File: src/rtl/mem_access_unit.sv
// Memory-stage controller: one load/store at a time between execute and a 64-word data memory.
// Optional byte access (read-modify-write byte stores) is enabled by defining MEM_ACCESS_BYTE_EN.
module mem_access_unit #(
  parameter int unsigned DATA_W = 16,
  parameter int unsigned ADDR_W = 8,
  parameter int unsigned DEPTH  = 64
) (
  input  logic              clk,
  input  logic              reset,
  input  logic              req_valid,
  output logic              req_ready,
  input  logic              req_we,
  input  logic [ADDR_W-1:0] req_addr,
  input  logic [DATA_W-1:0] req_wdata,
  input  logic              req_byte,
  input  logic              req_hi,
  output logic              rsp_valid,
  input  logic              rsp_ready,
  output logic [DATA_W-1:0] rsp_rdata,
  output logic              rsp_fault,
  output logic              mem_we,
  output logic              mem_re,
  output logic [ADDR_W-1:0] mem_addr,
  output logic [DATA_W-1:0] mem_wdata,
  input  logic [DATA_W-1:0] mem_rdata
);

`ifdef MEM_ACCESS_BYTE_EN
  typedef enum logic [2:0] {IDLE, READ, WRITE, RESP, MERGE} state_t;
`else
  typedef enum logic [2:0] {IDLE, READ, WRITE, RESP} state_t;
`endif

  localparam logic [ADDR_W:0] DEPTH_W = (ADDR_W+1)'(DEPTH);

  state_t            stateQ, stateD;
  logic [ADDR_W-1:0] addrQ;
  logic [DATA_W-1:0] wdataQ, rdataQ;
  logic              weQ, faultQ;
  logic              reqReady, memRe, memWe, rspValid;
  logic              accept, isFault;

`ifdef MEM_ACCESS_BYTE_EN
  logic              byteQ, hiQ;
  logic [DATA_W-1:0] mergedWord, loadWord;
`else
  logic              unusedByte;
  assign unusedByte = req_byte ^ req_hi;
`endif

  assign isFault = ({1'b0, req_addr} >= DEPTH_W);
  assign accept  = req_valid & req_ready;

  always_ff @(posedge clk) begin
    if (reset) stateQ <= IDLE;
    else       stateQ <= stateD;
  end

  always_comb begin
    stateD   = stateQ;
    reqReady = 1'b0;
    memRe    = 1'b0;
    memWe    = 1'b0;
    rspValid = 1'b0;
    case (stateQ)
      IDLE: begin
        reqReady = 1'b1;
        if (req_valid) begin
          if (isFault) stateD = RESP;
`ifdef MEM_ACCESS_BYTE_EN
          else if (req_we && !req_byte) stateD = WRITE;
`else
          else if (req_we) stateD = WRITE;
`endif
          else stateD = READ;
        end
      end
      READ: begin
        memRe = 1'b1;
`ifdef MEM_ACCESS_BYTE_EN
        // A store only passes through READ when it is a byte store needing the old word.
        stateD = weQ ? MERGE : RESP;
`else
        stateD = RESP;
`endif
      end
`ifdef MEM_ACCESS_BYTE_EN
      MERGE: stateD = WRITE;
`endif
      WRITE: begin
        memWe  = 1'b1;
        stateD = RESP;
      end
      RESP: begin
        rspValid = 1'b1;
        if (rsp_ready) stateD = IDLE;
      end
      default: stateD = IDLE;
    endcase
  end

`ifdef MEM_ACCESS_BYTE_EN
  always_comb begin
    mergedWord = rdataQ;
    if (hiQ) mergedWord[15:8] = wdataQ[7:0];
    else     mergedWord[7:0]  = wdataQ[7:0];
    loadWord = mem_rdata;
    if (byteQ && !weQ) begin
      loadWord = '0;
      loadWord[7:0] = hiQ ? mem_rdata[15:8] : mem_rdata[7:0];
    end
  end
`endif

  always_ff @(posedge clk) begin
    if (reset) begin
      addrQ  <= '0;
      wdataQ <= '0;
      rdataQ <= '0;
      weQ    <= 1'b0;
      faultQ <= 1'b0;
`ifdef MEM_ACCESS_BYTE_EN
      byteQ  <= 1'b0;
      hiQ    <= 1'b0;
`endif
    end else begin
      case (stateQ)
        IDLE: if (accept) begin
          addrQ  <= req_addr;
          wdataQ <= req_wdata;
          weQ    <= req_we;
          faultQ <= isFault;
          rdataQ <= '0;
`ifdef MEM_ACCESS_BYTE_EN
          byteQ  <= req_byte;
          hiQ    <= req_hi;
`endif
        end
`ifdef MEM_ACCESS_BYTE_EN
        READ: rdataQ <= loadWord;
        MERGE: begin
          wdataQ <= mergedWord;
          rdataQ <= '0;
        end
`else
        READ: rdataQ <= mem_rdata;
`endif
        default: ;
      endcase
    end
  end

  assign req_ready = reqReady & ~reset;
  assign mem_re    = memRe & ~reset;
  assign mem_we    = memWe & ~reset;
  assign rsp_valid = rspValid;
  assign rsp_rdata = rdataQ;
  assign rsp_fault = faultQ;
  assign mem_addr  = (stateQ == IDLE) ? '0 : addrQ;
  assign mem_wdata = (stateQ == IDLE) ? '0 : wdataQ;

endmodule

File: config.mk
export PLATFORM = ihp-sg13g2
export DESIGN_NAME = mem_access_unit
export DESIGN_NICKNAME = d
export VERILOG_FILES = /design/src/rtl/mem_access_unit.sv
export SDC_FILE = /design/constraint.sdc
export NUM_CORES = 1
export LEC_CHECK = 0
export BUFFER_PORTS_ARGS = -buffer_cell sg13g2_buf_2
export CORE_MARGIN = 17
export CORE_UTILIZATION = 35
export DETAILED_ROUTE_END_ITERATION = 8
export GPL_ROUTABILITY_DRIVEN = 1
export PLACE_DENSITY = 0.62
export REMOVE_ABC_BUFFERS = 1
export SYNTH_ARGS = -nofsm -noshare
export SYNTH_HDL_FRONTEND = slang
export SYNTH_SLANG_ARGS = --single-unit
File: constraint.sdc
create_clock -name clk -period 0.8 [get_ports clk]
set_input_delay 0.04 -clock clk [delete_from_list [all_inputs] [get_ports clk]]
set_output_delay 0.04 -clock clk [all_outputs]
set_load 0.01 [all_outputs]
==> flow_summary.ini <==
[global_route]
gr-total-overflow = 0
grt_pass1_wl_mm = 13.4
grt_pass1_vias = 2081
grt_max_degree = 9
groute.usage.overall = 0.0639
antenna_found_initial = 0

[place]
dp_slack_ns = -0.0573
routabilityCongestion = 0.531
port_buffers = 89
placed_area_sq_um = 4970
hpwlAfterDp_mm = 6.22

[run]
drv_cap = 0

[timing]
drv_slew = 0
max_freq_mhz = 1070
setup_violations = 69
rsz0062_at_grt = yes
period_share = 1.17
slew-limit-headroom = 0.935
min_period_ns = 0.934
finClkSkew_ns = 0.00766
setup_ws_ns = -0.134
drv_fanout = 0
worst_pin_slew_ns = 0.164
hold_violations = 0

[logic_synthesis]
yosysTopAreaCellShare = 0.569
seq_area_frac_synth = 0.569
synthFlopType = dfrbpq_1
netlist_top_cells_count = 49 x nor2b_1, 43 x dfrbpq_1, 25 x mux2_1
yosysMostFrequentCell = nor2b_1
synth-seq-cells = 43
ys_top_cells_by_area = dfrbpq_1 57%, mux2_1 12%, nor2b_1 12%
ys_types = 21
synth_area_sq_um = 3700
syn_avg_cell_area_sq_um = 18.7
netlist_instances = 198
synth_top_area_cell = dfrbpq_1
ys_warn_count = 1

[cts]
clock-sinks = 43
clk_pin_slew_ns = 0.05
clockBufferDepth = 2
h-tree-depth = 3
worstSkewPairLatency_ns = 0.23
cts_tree = done
clockRootBuffer = buf_4
cts-buffers-inserted = 9

[floorplan]
die_h_um = 137
initial_core_util = 0.368
io_pins = 92
core_area_sq_um = 10000
dieArea_sq_um = 18700
fp.dieW_um = 137
num_tap_cells = 0
rows = 26

[drt]
vias = 1877
drt_iter0_markers = 85
viasPerCell = 4.54
drcViolationCount = 0
ant_nets = 0
drt-total-wl_mm = 8.61
post_drt_wl_per_cell_um = 20.8
first_pass_iters = 4

[status]
violations = setup timing
status = finished with violations

[min_path]
min_path_type = in -> reg

[power_and_ir_drop]
powerDensity_nw_per_um2 = 880
power.leakage_nw = 292
peakVddDrop_mv = 5.83

[layout]
area_delta_synth_final_pct = 69.4
multi_input_area_sq_um = 1400
final_core_util = 0.624
fill_cells = 502
antenna_cells = 0
nets = 457
design_area_sq_um = 6270
drive_gt1_frac = 0.339
regArea_sq_um = 2110

[critical_path]
cp-end-kind = output port
critical_path.startpoint_type = flip-flop
required_ns = 0.76
worst-path-max-fanout = 8
critPathKind = reg -> out
worstPathArrival_ns = 0.89
[layout by cell type, fill, tap and decap left out]
cell type / instances
and3_1: 1
dfrbpq_2: 2
nor2_1: 3
or3_1: 1
inv_1: 24
dlygate4sd3_1: 41
mux2_1: 25
nand2_2: 2
or2_1: 1
nor2b_2: 9
nor2b_1: 40
nand3_1: 16
and2_1: 2
buf_2: 95
buf_4: 11
o21ai_1: 19
buf_16: 5
nor2_2: 2
buf_1: 16
buf_8: 12
tiehi: 43
nor3_2: 2
dfrbpq_1: 41
[flip-flops by register name (all words and copies together), names as in the netlist]
| signal | cells |
|---|---|
| rsp_rdata | 16 |
| rsp_fault | 1 |
| wdataQ | 16 |
| addrQ | 8 |
| stateQ | 2 |
[final cells by class]
type,count,share of cell area
repair buffers,171,0.349
clock buffers,9,0.0208
flip-flops and latches,43,0.337
tie cells,43,0.0498
inverters,19,0.0165
clock inverters,5,0.00434
multi-input cells,123,0.223
[through the flow]
step | total power, mW | hold WS (ns) | setup TNS [ns] | instances
detailed placement | 4.19 | 0.215 | -1.48 | 346
global route | 5.76 | 0.0341 | -11.53 | 413
finish | 5.52 | 0.0398 | -7.60 | 413
floorplan | 3.70 | 0.112 | -21.63 | 228
CTS | 5.45 | 0.000702 | -5.85 | 407
global placement | 4.18 | 0.211 | -0.550 | 346
[metal layers]
layer | vias to the layer above | routed length (um) | GRT usage
Metal3 | 24 | 3950 | 0.102
Metal1 | 1061 | - | -
Metal5 | - | 0 | 0
Metal4 | 0 | 120 | 0
Metal2 | 792 | 4530 | 0.161
[timing repair]
item | CTS | global route
hold buffers | 35 | 6
setup buffers | 12 | 3
hold endpoints to repair | 35 | 6
pin swaps | 6 | 2
endpoints found under the setup margin | 69 | 70
resized for setup | 33 | 18
[where the power goes]
part           internal [mW]  switching (mW)
registers               3.18          0.0672
logic                  0.846           0.505
clock network          0.432           0.485
total                   4.46            1.06
[cells by family after synthesis]
kind of cell,count (synthesis),synth area share
buf+inv,31,0.0633
compound gates,19,0.0466
simple gates,79,0.196
other cells,1,0.00196
flops,43,0.569
mux,25,0.123
[worst paths after layout]
check / from / to / slack [ns] / cells after the start
max: stateQ[0] / mem_wdata[12] / -0.13 / 6
max reg2reg: stateQ[1] / rsp_rdata[6] / -0.12 / 6
min: req_we / stateQ[1] / 0.04 / 3
min reg2reg: rsp_rdata[4] / rsp_rdata[4] / 0.30 / 2
[worst max-delay path: stages (launching register included)]
cell      delay (ns)
dfrbpq_2        0.20
buf_8           0.08
nor2_2          0.08
buf_8           0.11
buf_8           0.08
nor2b_1         0.03
buf_2           0.08
(Power assumes the default switching activity.)
